**config.mk**
```make
export PLATFORM = ihp-sg13g2
export DESIGN_NAME = response_tx_queue
export DESIGN_NICKNAME = d
export VERILOG_FILES = /design/src/rtl/response_tx_queue.sv
export SDC_FILE = /design/constraint.sdc
export NUM_CORES = 1
export LEC_CHECK = 0
export BUFFER_PORTS_ARGS = -buffer_cell sg13g2_buf_4
export CAP_MARGIN = 20
export CORE_UTILIZATION = 25
export CTS_CLUSTER_DIAMETER = 60
export DETAILED_ROUTE_END_ITERATION = 12
export SLEW_MARGIN = 15
export SYNTH_ARGS = -nofsm -noshare
export SYNTH_HDL_FRONTEND = slang
export SYNTH_SLANG_ARGS = --single-unit
export TNS_END_PERCENT = 30
```
**constraint.sdc**
```tcl
create_clock -name clock_i -period 1.6 [get_ports clock_i]
set_clock_uncertainty 0.05 [all_clocks]
set_input_delay 0.32 -clock clock_i [delete_from_list [all_inputs] [get_ports clock_i]]
set_output_delay 0.32 -clock clock_i [all_outputs]
set_load 0.05 [all_outputs]
```
**src/rtl/response_tx_queue.sv**
```systemverilog
`default_nettype none
// ============================================================================
// Module   : response_tx_queue
// Purpose  : Flow-controlled queue of (response code, response data) byte
//            pairs feeding a UART transmitter. Each pair is sent as two
//            consecutive bytes, code first, through a tx_start / tx_done
//            handshake. Bursts are absorbed while the UART is busy.
// Revision : 1.0 - initial release
// ----------------------------------------------------------------------------
// Parameters
//   DEPTH        queue capacity in pairs (power of two, >= 2)
//   CW           width of pending_o, equal to log2(DEPTH)+1
// Ports
//   clock_i      system clock, rising edge active
//   reset_n_i    asynchronous active-low reset
//   push_i       enqueue push_code_i / push_data_i this cycle
//   push_code_i  response code byte
//   push_data_i  response data byte
//   full_o       queue holds DEPTH pairs
//   pending_o    pairs held, including the pair currently being sent
//   overflow_o   sticky flag, set when a push is rejected (cleared by reset)
//   tx_busy_i    UART transmitter busy
//   tx_done_i    one-cycle pulse, UART finished a byte
//   tx_start_o   one-cycle pulse requesting transmission of tx_byte_o
//   tx_byte_o    byte to transmit, held until the next tx_start_o
// ============================================================================
module response_tx_queue #(
    parameter int DEPTH = 4,
    parameter int CW    = 3
) (
    input  logic          clock_i,
    input  logic          reset_n_i,
    input  logic          push_i,
    input  logic [7:0]    push_code_i,
    input  logic [7:0]    push_data_i,
    output logic          full_o,
    output logic [CW-1:0] pending_o,
    output logic          overflow_o,
    input  logic          tx_busy_i,
    input  logic          tx_done_i,
    output logic          tx_start_o,
    output logic [7:0]    tx_byte_o
);

    localparam int            c_aw         = $clog2(DEPTH);
    localparam logic [CW-1:0] c_full_count = CW'(DEPTH);

    typedef enum logic [1:0] {
        ST_IDLE      = 2'd0,
        ST_WAIT_CODE = 2'd1,
        ST_SEND_DATA = 2'd2,
        ST_WAIT_DATA = 2'd3
    } state_t;

    state_t            state_q,    state_d;
    logic [c_aw-1:0]   rd_ptr_q,   rd_ptr_d;
    logic [c_aw-1:0]   wr_ptr_q,   wr_ptr_d;
    logic [CW-1:0]     count_q,    count_d;
    logic              overflow_q, overflow_d;
    logic              tx_start_q, tx_start_d;
    logic [7:0]        tx_byte_q,  tx_byte_d;

    // Pair storage, {code, data} per entry.
    logic [15:0]       mem_q [DEPTH];

    logic              w_full;
    logic              w_push_ok;
    logic              w_pop;
    logic [15:0]       w_head;

    // ------------------------------------------------------------------------
    // Queue bookkeeping
    // ------------------------------------------------------------------------
    assign w_full    = (count_q == c_full_count);
    assign w_push_ok = push_i && !w_full;
    // The head stays in the queue for the whole pair; it leaves only when the
    // UART reports the end of its data byte.
    assign w_pop     = (state_q == ST_WAIT_DATA) && tx_done_i;
    assign w_head    = mem_q[rd_ptr_q];

    always_comb begin
        rd_ptr_d   = rd_ptr_q;
        wr_ptr_d   = wr_ptr_q;
        count_d    = count_q;
        // A push against a full queue is rejected even if the head pops in
        // the same cycle: fullness is judged on the registered count.
        overflow_d = overflow_q | (push_i & w_full);

        if (w_push_ok) begin
            wr_ptr_d = wr_ptr_q + 1'b1;
        end
        if (w_pop) begin
            rd_ptr_d = rd_ptr_q + 1'b1;
        end

        case ({w_push_ok, w_pop})
            2'b10:   count_d = count_q + 1'b1;
            2'b01:   count_d = count_q - 1'b1;
            default: count_d = count_q;
        endcase
    end

    // Storage array carries no reset; entries are only read once the
    // occupancy counter says they were written.
    always_ff @(posedge clock_i) begin
        if (w_push_ok) begin
            mem_q[wr_ptr_q] <= {push_code_i, push_data_i};
        end
    end

    // ------------------------------------------------------------------------
    // Transmit sequencer
    // ------------------------------------------------------------------------
    always_comb begin
        state_d    = state_q;
        tx_start_d = 1'b0;
        tx_byte_d  = tx_byte_q;

        case (state_q)
            ST_IDLE: begin
                if ((count_q != '0) && !tx_busy_i) begin
                    tx_start_d = 1'b1;
                    tx_byte_d  = w_head[15:8];
                    state_d    = ST_WAIT_CODE;
                end
            end
            ST_WAIT_CODE: begin
                if (tx_done_i) begin
                    state_d = ST_SEND_DATA;
                end
            end
            ST_SEND_DATA: begin
                if (!tx_busy_i) begin
                    tx_start_d = 1'b1;
                    tx_byte_d  = w_head[7:0];
                    state_d    = ST_WAIT_DATA;
                end
            end
            ST_WAIT_DATA: begin
                if (tx_done_i) begin
                    state_d = ST_IDLE;
                end
            end
            default: begin
                state_d = ST_IDLE;
            end
        endcase
    end

    // ------------------------------------------------------------------------
    // State registers
    // ------------------------------------------------------------------------
    always_ff @(posedge clock_i or negedge reset_n_i) begin
        if (!reset_n_i) begin
            state_q    <= ST_IDLE;
            rd_ptr_q   <= '0;
            wr_ptr_q   <= '0;
            count_q    <= '0;
            overflow_q <= 1'b0;
            tx_start_q <= 1'b0;
            tx_byte_q  <= 8'h00;
        end else begin
            state_q    <= state_d;
            rd_ptr_q   <= rd_ptr_d;
            wr_ptr_q   <= wr_ptr_d;
            count_q    <= count_d;
            overflow_q <= overflow_d;
            tx_start_q <= tx_start_d;
            tx_byte_q  <= tx_byte_d;
        end
    end

    assign full_o     = w_full;
    assign pending_o  = count_q;
    assign overflow_o = overflow_q;
    assign tx_start_o = tx_start_q;
    assign tx_byte_o  = tx_byte_q;

endmodule
`default_nettype wire

```
# Word level (Yosys, flattened, before mapping)
# Memories as Yosys holds them, arrays and structs flattened.
# Index checks and enable logic that the tools add are counted.
[classes]
addsub = 4
n_eq_ne = 10
mux = 14
n_bitwise = 2
n_reduce_logical = 11
[op_table]
columns = ["op", "n"]
rows = [
  ["8-bit two-way mux", 2],
  ["8-bit case mux with 2 select lines", 1],
  ["2-bit two-way mux", 4],
  ["2-bit != test, second input constant", 4],
  ["2-bit case mux with 4 select lines", 1],
  ["2-bit equality test, second input constant", 3],
  ["3-bit case mux with 2 select lines", 1],
  ["2-bit by 1-bit adder with 2-bit output, second input constant", 2],
  ["2-bit by 1-bit equality test with 1-bit output, second input constant", 2],
  ["1-bit two-way mux", 4],
  ["4-bit AND reduction", 1],
  ["2-bit nonzero test", 2],
  ["3-bit by 1-bit adder with 3-bit output, second input constant", 1],
  ["3-bit equality test, second input constant", 1],
  ["1-bit logical AND", 3],
  ["3-bit AND reduction", 1],
  ["3-bit nonzero test", 1],
  ["3-bit by 1-bit subtractor with 3-bit output, second input constant", 1],
  ["1-bit logical NOT", 2],
  ["2-bit logical NOT", 1],
  ["1-bit case mux with 2 select lines", 1],
  ["1-bit bitwise AND", 1],
  ["1-bit OR", 1],
]
[word_totals]
regBits = 19
ram_bits = 64
inputBits = 21
memories = 1
[mem_list]
columns = ["memory", "depth", "word_bits", "read_ports", "rd_clocked_by_memory_dff", "wr", "line_no", "text"]
rows = [
  ["mem_q", 4, 16, 1, 0, 1, "64", "logic [15:0] mem_q [DEPTH];"],
]

# Longest topological paths before layout
# Gate-level depths: netlist (run 1).
[logic_depth]
ltp_word = 5
ltp_mapped = 8
mapped_depth_nobuf = 4

# Worst setup path before layout (run 1)
# Ideal clock, no wire load.
[synth_timing]
path_kind = "register to register"
startpoint = "register count_q[0] (netlist: pending_o[0])"
endpoint = "memory mem_q[1][10]"
setup_ps = 122
t_arrival_ps = 1295
required_ps = 1428
setup_slack_ps = 134
path_stages_with_launch = 8
path_cell_list = "dfrbpq_1 > buf_8 > nand2b_2 > o21ai_1 > buf_4 > nor3_2 > buf_8 > mux2_1"
[synth_between]
elab_chain_len = 5
[synth_lines]
columns = ["item", "line_no", "text"]
rows = [
  ["start, declared", "58", "logic [CW-1:0] count_q, count_d;"],
  ["start signal, assigned", "166", "count_q <= count_d;"],
  ["3-bit equality test", "74", "assign w_full = (count_q == c_full_count);"],
  ["1-bit logical NOT", "75", "assign w_push_ok = push_i && !w_full;"],
  ["1-bit logical AND", "75", ""],
  ["1-bit two-way mux", "106", "if (w_push_ok) begin"],
  ["1-bit two-way mux (implied by the code)", "107", "mem_q[wr_ptr_q] <= {push_code_i, push_data_i};"],
  ["end, declared", "64", ""],
]
# No other way between the ends.

# Worst setup path after layout (run 1)
[layout_timing]
startpoint = "register count_q[0] (netlist: pending_o[0])"
endpoint = "memory mem_q[3][11]"
# The elaborated chain is that of the path after synthesis.

==> results.ini, run 1 <==
[cells_and_area]
mostFrequentLayoutCells = 97 x mux2_1, 83 x dfrbpq_1, 64 x tiehi
layout_commonest_cell = mux2_1
area.growth.synth_to_final_pct = 25.7
drive_above_1_share_pct = 18.7
final_cells = 390
final_nets = 400
num_antenna_cells = 0

[status]
violations = fanout limit
run_status = finished with violations

[critical_path]
slowest_delay_ps = 300
critPathCaptureType = flop
cp-start-kind = flop
crit_type = flop to flop
crit_arrival_ps = 1520
cp_max_fo = 8
crit_chain = nand2b_2 -> o21ai_1 -> or3_2 -> buf_4 -> mux2_1
required_ps = 1730
cp_slowest_cell = o21ai_1

[floorplan]
ios = 35
die_h_um = 202
die_w_um = 202
core_area_um2 = 27000
std_cell_rows = 43
n_tap_cell = 0
dieArea_um2 = 40700
initial_utilization_pct = 25.7

[drt]
wl_metal2_mm = 6.33
wl_mm = 11.4
wl_metal4_um = 72
vias = 2215
antenna_left = 0
vias_per_cell = 5.68
first_pass_iters = 4
drc = 0
routedWlPerCell_um = 29.2
routed-wl-metal3_mm = 4.99
drtIter0Drc = 69

[timing]
hold_viol = 0
min_period_ps = 1400
setup_viol = 0
drv_fanout = 1
rsz0062_at_grt = false
tns_ps = 0
fin_crit_sh_pct = 87.5
relSlewSlack_pct = 86.0
fmax_ghz = 0.715
worstMarginPinSlew_ps = 350
slew_violations = 0

[logic_synthesis]
seq_area_frac_synth_pct = 58.6
ys_types = 26
netlist_area_um2 = 6940
synth_cells = 255
synth_ff_type = dfrbpq_1
syn_area_per_cell_um2 = 27.2
synth_seq_cells = 83
synth_warnings = 1

[global_route]
antenna_found_initial = 0
grt.total_usage_pct = 3.99
grt_pass1_vias = 2448
grt_pass1_wl_mm = 18.0
grt_overflow = 0
grt_max_degree = 17

[clock_network]
cts.sinks = 83
clk_pin_slew_ps = 30
cts_hold_buffers = 0
cts_max_level = 4
post-cts-setup-buffers = 0
cts.root.buffer_cell = buf_8
ctsResizeCount = 0
cts_tree = built
worstSkewPairLatency_ps = 300
cts_made_buffers = 17
clockBufferDepth = 2

[power_and_ir_drop]
power.density_nw_per_um2 = 1090
p_leak_nw = 1210
peakVddDrop_mv = 11.6

[placement]
place_congestion = 0.464
post-place-cells = 360
port_buffers = 34
place_hpwl_mm = 8.45

[hold_path]
hp-class = primary input to flop

[run]
cap_violations = 0

cell families after synthesis:
logic type | synth area share (%)
other | 0.105
flip-flops | 58.6
XOR/XNOR | 1.25
buffers and inverters | 3.34
multiplexers | 31.7
AND/OR/NAND/NOR | 4.10
AO/OA/AOI/OAI | 0.888
registers in the layout, summed over array words and instances (netlist names):
name,cells
tx_start_o,1
rd_ptr_q,2
wr_ptr_q,2
mem_q,64
tx_byte_o,8
pending_o,3
overflow_o,1
state_q,2
worst max-delay path: cells and delay by family (launching register included):
| kind | cells | cell delay (ps) |
|---|---|---|
| AOI/OAI and AO/OA | 1 | 300 |
| and+or+nand+nor | 2 | 410 |
| DFF | 1 | 180 |
| muxes | 1 | 170 |
| buffers and inverters | 1 | 180 |
area by class of cell:
type,instances,area (µm²)
clock buffers,17,749
clock inverters,13,70.8
fillers,1705,18300
inverters,5,27.2
multi-input cells,151,2640
flip-flops and latches,83,4070
tie cells,64,464
repair buffers,57,709
metrics by stage:
stage	cell area (µm²)	util (%)	hold slack, ps	power [W]	setup WS (ps)
detailed placement	7910	29.3	231	0.00734	172
CTS	8730	32.3	168	0.00958	175
finish	8730	32.3	179	0.00950	201
global route	8730	32.3	149	0.00993	116
global placement	7910	29.3	227	0.00727	193
floorplan	7400	-	241	0.00669	134
layer usage:
metal | share of wire, % | up-vias | GRT usage, %
Metal5 | 0 | - | 0
Metal4 | 0.63 | 0 | 0
Metal3 | 44 | 17 | 6.31
Metal1 | - | 1194 | -
Metal2 | 56 | 1004 | 10.0
synthesized netlist by cell type, types with 2 or more instances:
library cell | instances | area, µm²
mux2_1 | 97 | 1760
nand2b_1 | 4 | 36.3
nor3_2 | 3 | 49.0
a21o_1 | 2 | 25.4
o21ai_1 | 4 | 36.3
nor4_1 | 2 | 21.8
xnor2_1 | 6 | 87.1
mux2_2 | 7 | 140
nor2b_1 | 2 | 18.1
nor3_1 | 4 | 36.3
mux4_1 | 8 | 305
nand4_1 | 2 | 21.8
nand3_1 | 4 | 36.3
dfrbpq_1 | 83 | 4070
buf_2 | 4 | 36.3
buf_1 | 5 | 36.3
inv_1 | 5 | 27.2
buf_8 | 5 | 118
power breakdown:
group / internal (W) / total (W) / switching [W]
Combinational: 0.00162 / 0.00264 / 0.00102
Sequential: 0.00423 / 0.00465 / 0.000417
Clock: 0.00152 / 0.00221 / 0.000686
worst paths after layout:
path / start / endpoint / slack [ps] / cells after the start
min in group asynchronous: reset_n_i / rd_ptr_q[1]$_DFFE_PN0P_ / 200 / 1
hold / removal: push_data_i[7] / mem_q[0][7]$_DFFE_PP_ / 180 / 2
hold reg to reg: overflow_o$_DFF_PN0_ / overflow_o$_DFF_PN0_ / 240 / 1
setup reg to reg: pending_o[0]$_DFFE_PN0P_ / mem_q[3][11]$_DFFE_PP_ / 200 / 5
max in group asynchronous: reset_n_i / wr_ptr_q[0]$_DFFE_PN0P_ / 1000 / 2
setup / recovery: pending_o[0]$_DFFE_PN0P_ / mem_q[3][11]$_DFFE_PP_ / 200 / 5
Note: power is estimated with default switching activity, not from simulation.
==> inputs of run 2 (changes only) <==
==> constraint.sdc (replaced) <==
create_clock -name clock_i -period 1.79 [get_ports clock_i]
set_clock_uncertainty 0.05 [all_clocks]
set_input_delay 0.358 -clock clock_i [delete_from_list [all_inputs] [get_ports clock_i]]
set_output_delay 0.358 -clock clock_i [all_outputs]
set_load 0.05 [all_outputs]
==> run 2 against run 1 <==
Compared with the run above:
- the flow still finishes with violations (fanout limit)
- sequential power is 11% lower
- sequential share of layout area grew 0.22 points
- via count is 0.14% higher
- total power down 11%
- core utilization shrank 0.15 points
- clock-buffer cell count unchanged
- critical path depth stayed put
- clock power fell by 11%
- final cell count is the same
- first-iteration DRC count up 25%
- setup slack improved by 9.4 ps
- non-clock buffer count unchanged
==> results.ini, run 2 (synthesis gave the netlist of run 1 again) <==
[critical_path]
slowest_delay_ps = 390  ; +90 ps
cp_max_fo = 8  ; unchanged
cp-start-kind = flop
crit_arrival_ps = 1700  ; +180 ps
required_ps = 1910  ; +180 ps
crit_type = flop to flop
cp_slowest_cell = o21ai_1
crit_chain = nand2b_2 -> o21ai_1 -> or3_2 -> buf_1 -> mux2_1
critPathCaptureType = flop

[timing]
slew_violations = 0  ; unchanged
setup_slack_ps = 210  ; +9.40 ps
min_period_ps = 1580  ; +181 ps
hold_viol = 0  ; unchanged
drv_fanout = 1  ; unchanged
worstMarginPinSlew_ps = 470  ; +120 ps
tns_ps = 0  ; unchanged
relSlewSlack_pct = 81.3  ; -4.8 points
setup_viol = 0  ; unchanged
fmax_ghz = 0.633  ; -11%
rsz0062_at_grt = false
fin_crit_sh_pct = 88.3  ; +0.81 points

[cells_and_area]
drive_above_1_share_pct = 17.2  ; -1.5 points
final_nets = 400  ; unchanged
regMostFlops = mem_q
largest_register_ffs = 64  ; unchanged
layout_commonest_cell = mux2_1
area.growth.synth_to_final_pct = 25.1
final_core_util_pct = 32.2  ; -0.15 points
mostFrequentLayoutCells = 97 x mux2_1, 83 x dfrbpq_1, 64 x tiehi
num_antenna_cells = 0  ; unchanged

[clock_network]
cts_made_buffers = 17  ; unchanged
cts.root.buffer_cell = buf_8
worstSkewPairLatency_ps = 290  ; about the same
clockBufferDepth = 2  ; unchanged
ctsResizeCount = 0  ; unchanged
clk_pin_slew_ps = 30  ; about the same
post-cts-setup-buffers = 0  ; unchanged
cts_max_level = 4  ; unchanged
cts_hold_buffers = 0  ; unchanged
cts_tree = built
cts.sinks = 83  ; unchanged

[drt]
vias_per_cell = 5.69  ; +0.14%
vias = 2218  ; +0.14%
drc = 0  ; unchanged
antenna_left = 0  ; unchanged
drtIter0Drc = 86  ; +25%
wl_mm = 11.5  ; +1.1%
routedWlPerCell_um = 29.5  ; +1.1%
first_pass_iters = 4  ; unchanged

[floorplan]
ios = 35  ; unchanged
std_cell_rows = 43  ; unchanged
die_h_um = 202  ; unchanged
die_w_um = 202  ; unchanged
n_tap_cell = 0  ; unchanged
core_area_um2 = 27000  ; unchanged
dieArea_um2 = 40700  ; unchanged
initial_utilization_pct = 25.7  ; unchanged

[placement]
port_buffers = 34  ; unchanged
place_hpwl_mm = 8.66  ; +2.5%
place_ws_ps = 207  ; +34.5 ps
place_congestion = 0.470  ; +1.2%

[global_route]
grt_max_degree = 17  ; unchanged
grt_busiest_layer = Metal2
antenna_found_initial = 0  ; unchanged
grtUsagemetal4_pct = 0  ; unchanged
global_route.usage.metal3_pct = 6.73  ; +0.43 points
metal2_usage_pct = 9.48  ; -0.55 points
grt_pass1_wl_mm = 17.8  ; -1.6%
grt_pass1_vias = 2489  ; +1.7%
grt.total_usage_pct = 3.99  ; unchanged
grt_overflow = 0  ; unchanged

[hold_path]
hp-class = primary input to async pin

[power_and_ir_drop]
p_leak_nw = 1210  ; +0.24%
peakVddDrop_mv = 8.93  ; -23%
power.density_nw_per_um2 = 974  ; -11%

[status]
run_status = finished with violations
violations = fanout limit

[run]
cap_violations = 0  ; unchanged

==> run 2: cell count changes in the layout (fill, tap and decap cells not counted) <==
cell   change
buf_8      -1
buf_1      +6
buf_4      -3
buf_2      -2
==> run 2: power by group <==
group / total (W) / switching [W] / internal [W]
combinational: 0.00234 / 0.000918 / 0.00142
clock: 0.00197 / 0.000608 / 0.00136
sequential: 0.00416 / 0.000371 / 0.00378
total: 0.00846 / 0.00190 / 0.00656
==> run 2: path summary, 6_finish.rpt <==
path,depth (start not counted),to,start,slack [ps]
min reg2reg,1,overflow_o$_DFF_PN0_,overflow_o$_DFF_PN0_,240
max in group asynchronous,2,tx_byte_o[6]$_DFFE_PN0P_,reset_n_i,1140
min in group clock_i,3,state_q[1]$_DFFE_PN0P_,tx_done_i,220
max reg2reg,5,mem_q[3][10]$_DFFE_PP_,pending_o[2]$_DFFE_PN0P_,210
max,5,mem_q[3][10]$_DFFE_PP_,pending_o[2]$_DFFE_PN0P_,210
min,1,pending_o[2]$_DFFE_PN0P_,reset_n_i,210
==> run 2: layer usage <==
metal	up-vias	share of wire (%)	wire length (µm)
Metal2	1003	53	6080
Metal5	-	0	0
Metal1	1198	-	-
Metal4	0	0.71	82
Metal3	17	47	5360
==> run 2: area by class of cell <==
class                   count  area, µm²
clock buffers              17        749
clock inverters            13       70.8
fillers                  1701      18300
inverters                   5       27.2
multi-input cells         151       2640
flip-flops and latches     83       4070
tie cells                  64        464
repair buffers             57        668
==> run 2: per-stage QoR <==
| step | std cells | instance area (µm²) | hold slack (ps) | total power [W] |
|---|---|---|---|---|
| after floorplan | 318 | 7400 | 241 | 0.00598 |
| after global placement | 360 | 7860 | 226 | 0.00648 |
| after detailed placement | 360 | 7860 | 233 | 0.00653 |
| after CTS | 390 | 8680 | 197 | 0.00854 |
| after global routing | 390 | 8680 | 190 | 0.00884 |
| final | 390 | 8680 | 210 | 0.00846 |
==> run 2: worst max-delay path, delay by kind of cell, from the launching register on <==
family,cells,cell delay [ps]
muxes,1,220
buffers and inverters,1,220
DFF,1,260
and+or+nand+nor,2,300
AOI/OAI and AO/OA,1,390
==> inputs of run 3 (changes only) <==
--- a/config.mk
+++ b/config.mk
@@ -10,6 +10,7 @@
 export CORE_UTILIZATION = 25
 export CTS_CLUSTER_DIAMETER = 60
 export DETAILED_ROUTE_END_ITERATION = 12
+export PLACE_DENSITY = 0.52
 export SLEW_MARGIN = 15
 export SYNTH_ARGS = -nofsm -noshare
 export SYNTH_HDL_FRONTEND = slang
==> run 3 against run 2 <==
Compared with the run above:
- the run still ends with fanout limit unresolved
- final cell count down 0.26%
- sequential share of layout area about the same
- cell area about the same
- flip-flop and latch count unchanged
- routed wire length down 3.7%
- first-iteration DRC count down 33%
- worst hold slack better by 6.0 ps
- highest routed layer unchanged
==> results.ini, run 3 (synthesis gave the netlist of run 1 again) <==
[critical_path]
crit_arrival_ps = 1600  ; -100 ps
cp_slowest_cell = o21ai_1
required_ps = 1910  ; about the same
path_buf_inv = 1  ; unchanged
cp_top_family = compound AO/OA/AOI/OAI gates
crit_chain = nand2b_2 -> o21ai_1 -> or3_2 -> buf_2 -> mux2_1
critPathCaptureType = flop
cp_max_fo = 8  ; unchanged
crit_type = flop to flop
slowest_delay_ps = 370  ; -20 ps
cp-start-kind = flop

[drt]
antenna_left = 0  ; unchanged
vias = 2149  ; -3.1%
routedWlPerCell_um = 28.5  ; -3.5%
wl_mm = 11.1  ; -3.7%
vias_per_cell = 5.52  ; -2.9%
drc = 0  ; unchanged
drtIter0Drc = 58  ; -33%
first_pass_iters = 4  ; unchanged

[timing]
worstMarginPinSlew_ps = 439  ; -30.5 ps
tns_ps = 0  ; unchanged
fin_crit_sh_pct = 82.5  ; -5.8 points
relSlewSlack_pct = 82.5  ; +1.2 points
drv_fanout = 1  ; unchanged
setup_viol = 0  ; unchanged
slew_violations = 0  ; unchanged
setup_slack_ps = 314  ; +104 ps
min_period_ps = 1480  ; -104 ps
fmax_ghz = 0.678  ; +7.0%
rsz0062_at_grt = false
hold_viol = 0  ; unchanged

[floorplan]
std_cell_rows = 43  ; unchanged
core_area_um2 = 27000  ; unchanged
die_h_um = 202  ; unchanged
initial_utilization_pct = 25.7  ; unchanged
dieArea_um2 = 40700  ; unchanged
ios = 35  ; unchanged
n_tap_cell = 0  ; unchanged
die_w_um = 202  ; unchanged

[status]
violations = fanout limit
run_status = finished with violations

[cells_and_area]
design_area_um2 = 8680  ; about the same
final_nets = 399  ; -0.25%
layout_commonest_cell = mux2_1
num_antenna_cells = 0  ; unchanged
area.growth.synth_to_final_pct = 25.0  ; about the same
final_core_util_pct = 32.2  ; about the same
mostFrequentLayoutCells = 97 x mux2_1, 83 x dfrbpq_1, 64 x tiehi
largest_register_ffs = 64  ; unchanged
regMostFlops = mem_q
drive_above_1_share_pct = 17.7  ; +0.56 points

[clock_network]
clockBufferDepth = 2  ; unchanged
cts.root.buffer_cell = buf_8
ctsResizeCount = 0  ; unchanged
cts_max_level = 4  ; unchanged
worstSkewPairLatency_ps = 290  ; about the same
post-cts-setup-buffers = 0  ; unchanged
clk_pin_slew_ps = 30  ; about the same
cts_tree = built
cts_hold_buffers = 0  ; unchanged
cts.sinks = 83  ; unchanged
cts_made_buffers = 17  ; unchanged

[power_and_ir_drop]
internal_power_w = 0.00656  ; about the same
total_power_w = 0.00843  ; -0.38%
pwr-share-clk_pct = 23.3  ; about the same
switching_power_w = 0.00186  ; -1.7%
p_leak_nw = 1210  ; unchanged
combPwrFrac_pct = 27.7  ; about the same
power.density_nw_per_um2 = 971  ; -0.34%
power_frac_seq_pct = 49.0  ; about the same
peakVddDrop_mv = 8.21  ; -8.1%
switching_share_pct = 22.1  ; -0.30 points

[placement]
place_congestion = 0.480  ; +2.2%
place_hpwl_mm = 8.06  ; -6.9%
place_ws_ps = 243  ; +36.3 ps
port_buffers = 34  ; unchanged
dpl-instance-area_um2 = 7860  ; about the same

[global_route]
grt_pass1_wl_mm = 16.9  ; -4.6%
grt_max_degree = 17  ; unchanged
grt_pass1_vias = 2442  ; -1.9%
grt_overflow = 0  ; unchanged
antenna_found_initial = 0  ; unchanged
grt.total_usage_pct = 3.80  ; -0.18 points

[hold_path]
hp-class = primary input to flop

[run]
cap_violations = 0  ; unchanged

==> run 3: cell count changes in the layout (fill, tap and decap cells not counted), sizes merged <==
cell  previous run  this run
buf             74        73
==> run 3: final timing paths <==
check | startpoint | to | slack (ps) | cells past startpoint
max | pending_o[2]$_DFFE_PN0P_ | mem_q[3][15]$_DFFE_PP_ | 310 | 5
max reg2reg | pending_o[2]$_DFFE_PN0P_ | mem_q[3][15]$_DFFE_PP_ | 310 | 5
min reg2reg | overflow_o$_DFF_PN0_ | overflow_o$_DFF_PN0_ | 230 | 1
min in group asynchronous | reset_n_i | tx_byte_o[5]$_DFFE_PN0P_ | 240 | 1
min | tx_done_i | state_q[1]$_DFFE_PN0P_ | 220 | 3
max in group asynchronous | reset_n_i | pending_o[0]$_DFFE_PN0P_ | 1140 | 2
==> run 3: power by group through the flow <==
stage | Combinational, W | Clock [W] | Sequential [W]
2_1_floorplan | 0.00174 | 0 | 0.00425
3_3_place_gp | 0.00234 | 0 | 0.00415
3_5_place_dp | 0.00236 | 0 | 0.00416
4_1_cts | 0.00237 | 0.00200 | 0.00414
5_1_grt | 0.00252 | 0.00208 | 0.00421
6_report | 0.00233 | 0.00197 | 0.00413
==> run 3: through the flow <==
stage | cells | hold WS (ps)
after floorplan | 318 | 241
after global placement | 359 | 227
after detailed placement | 359 | 229
after CTS | 389 | 196
after global routing | 389 | 186
final | 389 | 216
==> run 3: worst reg2reg max path, stage delays in order (launching register included) <==
cell	delay [ps]
dfrbpq_1	260
nand2b_2	100
o21ai_1	370
or3_2	210
buf_2	170
mux2_1	200
==> run 3: metal layers <==
metal | wire length (µm) | global-route usage [%] | vias to the layer above
Metal1 | - | - | 1195
Metal5 | 0 | 0 | -
Metal2 | 5530 | 8.41 | 952
Metal3 | 5550 | 6.91 | 2
Metal4 | 3 | 0 | 0
==> run 3: layout make-up <==
class | instances | area, µm²
Clock buffer | 17 | 749
Inverter | 5 | 27.2
Clock inverter | 13 | 70.8
Timing Repair Buffer | 56 | 664
Tie cell | 64 | 464
Sequential cell | 83 | 4070
Multi-Input combinational cell | 151 | 2640
Fill cell | 1700 | 18300
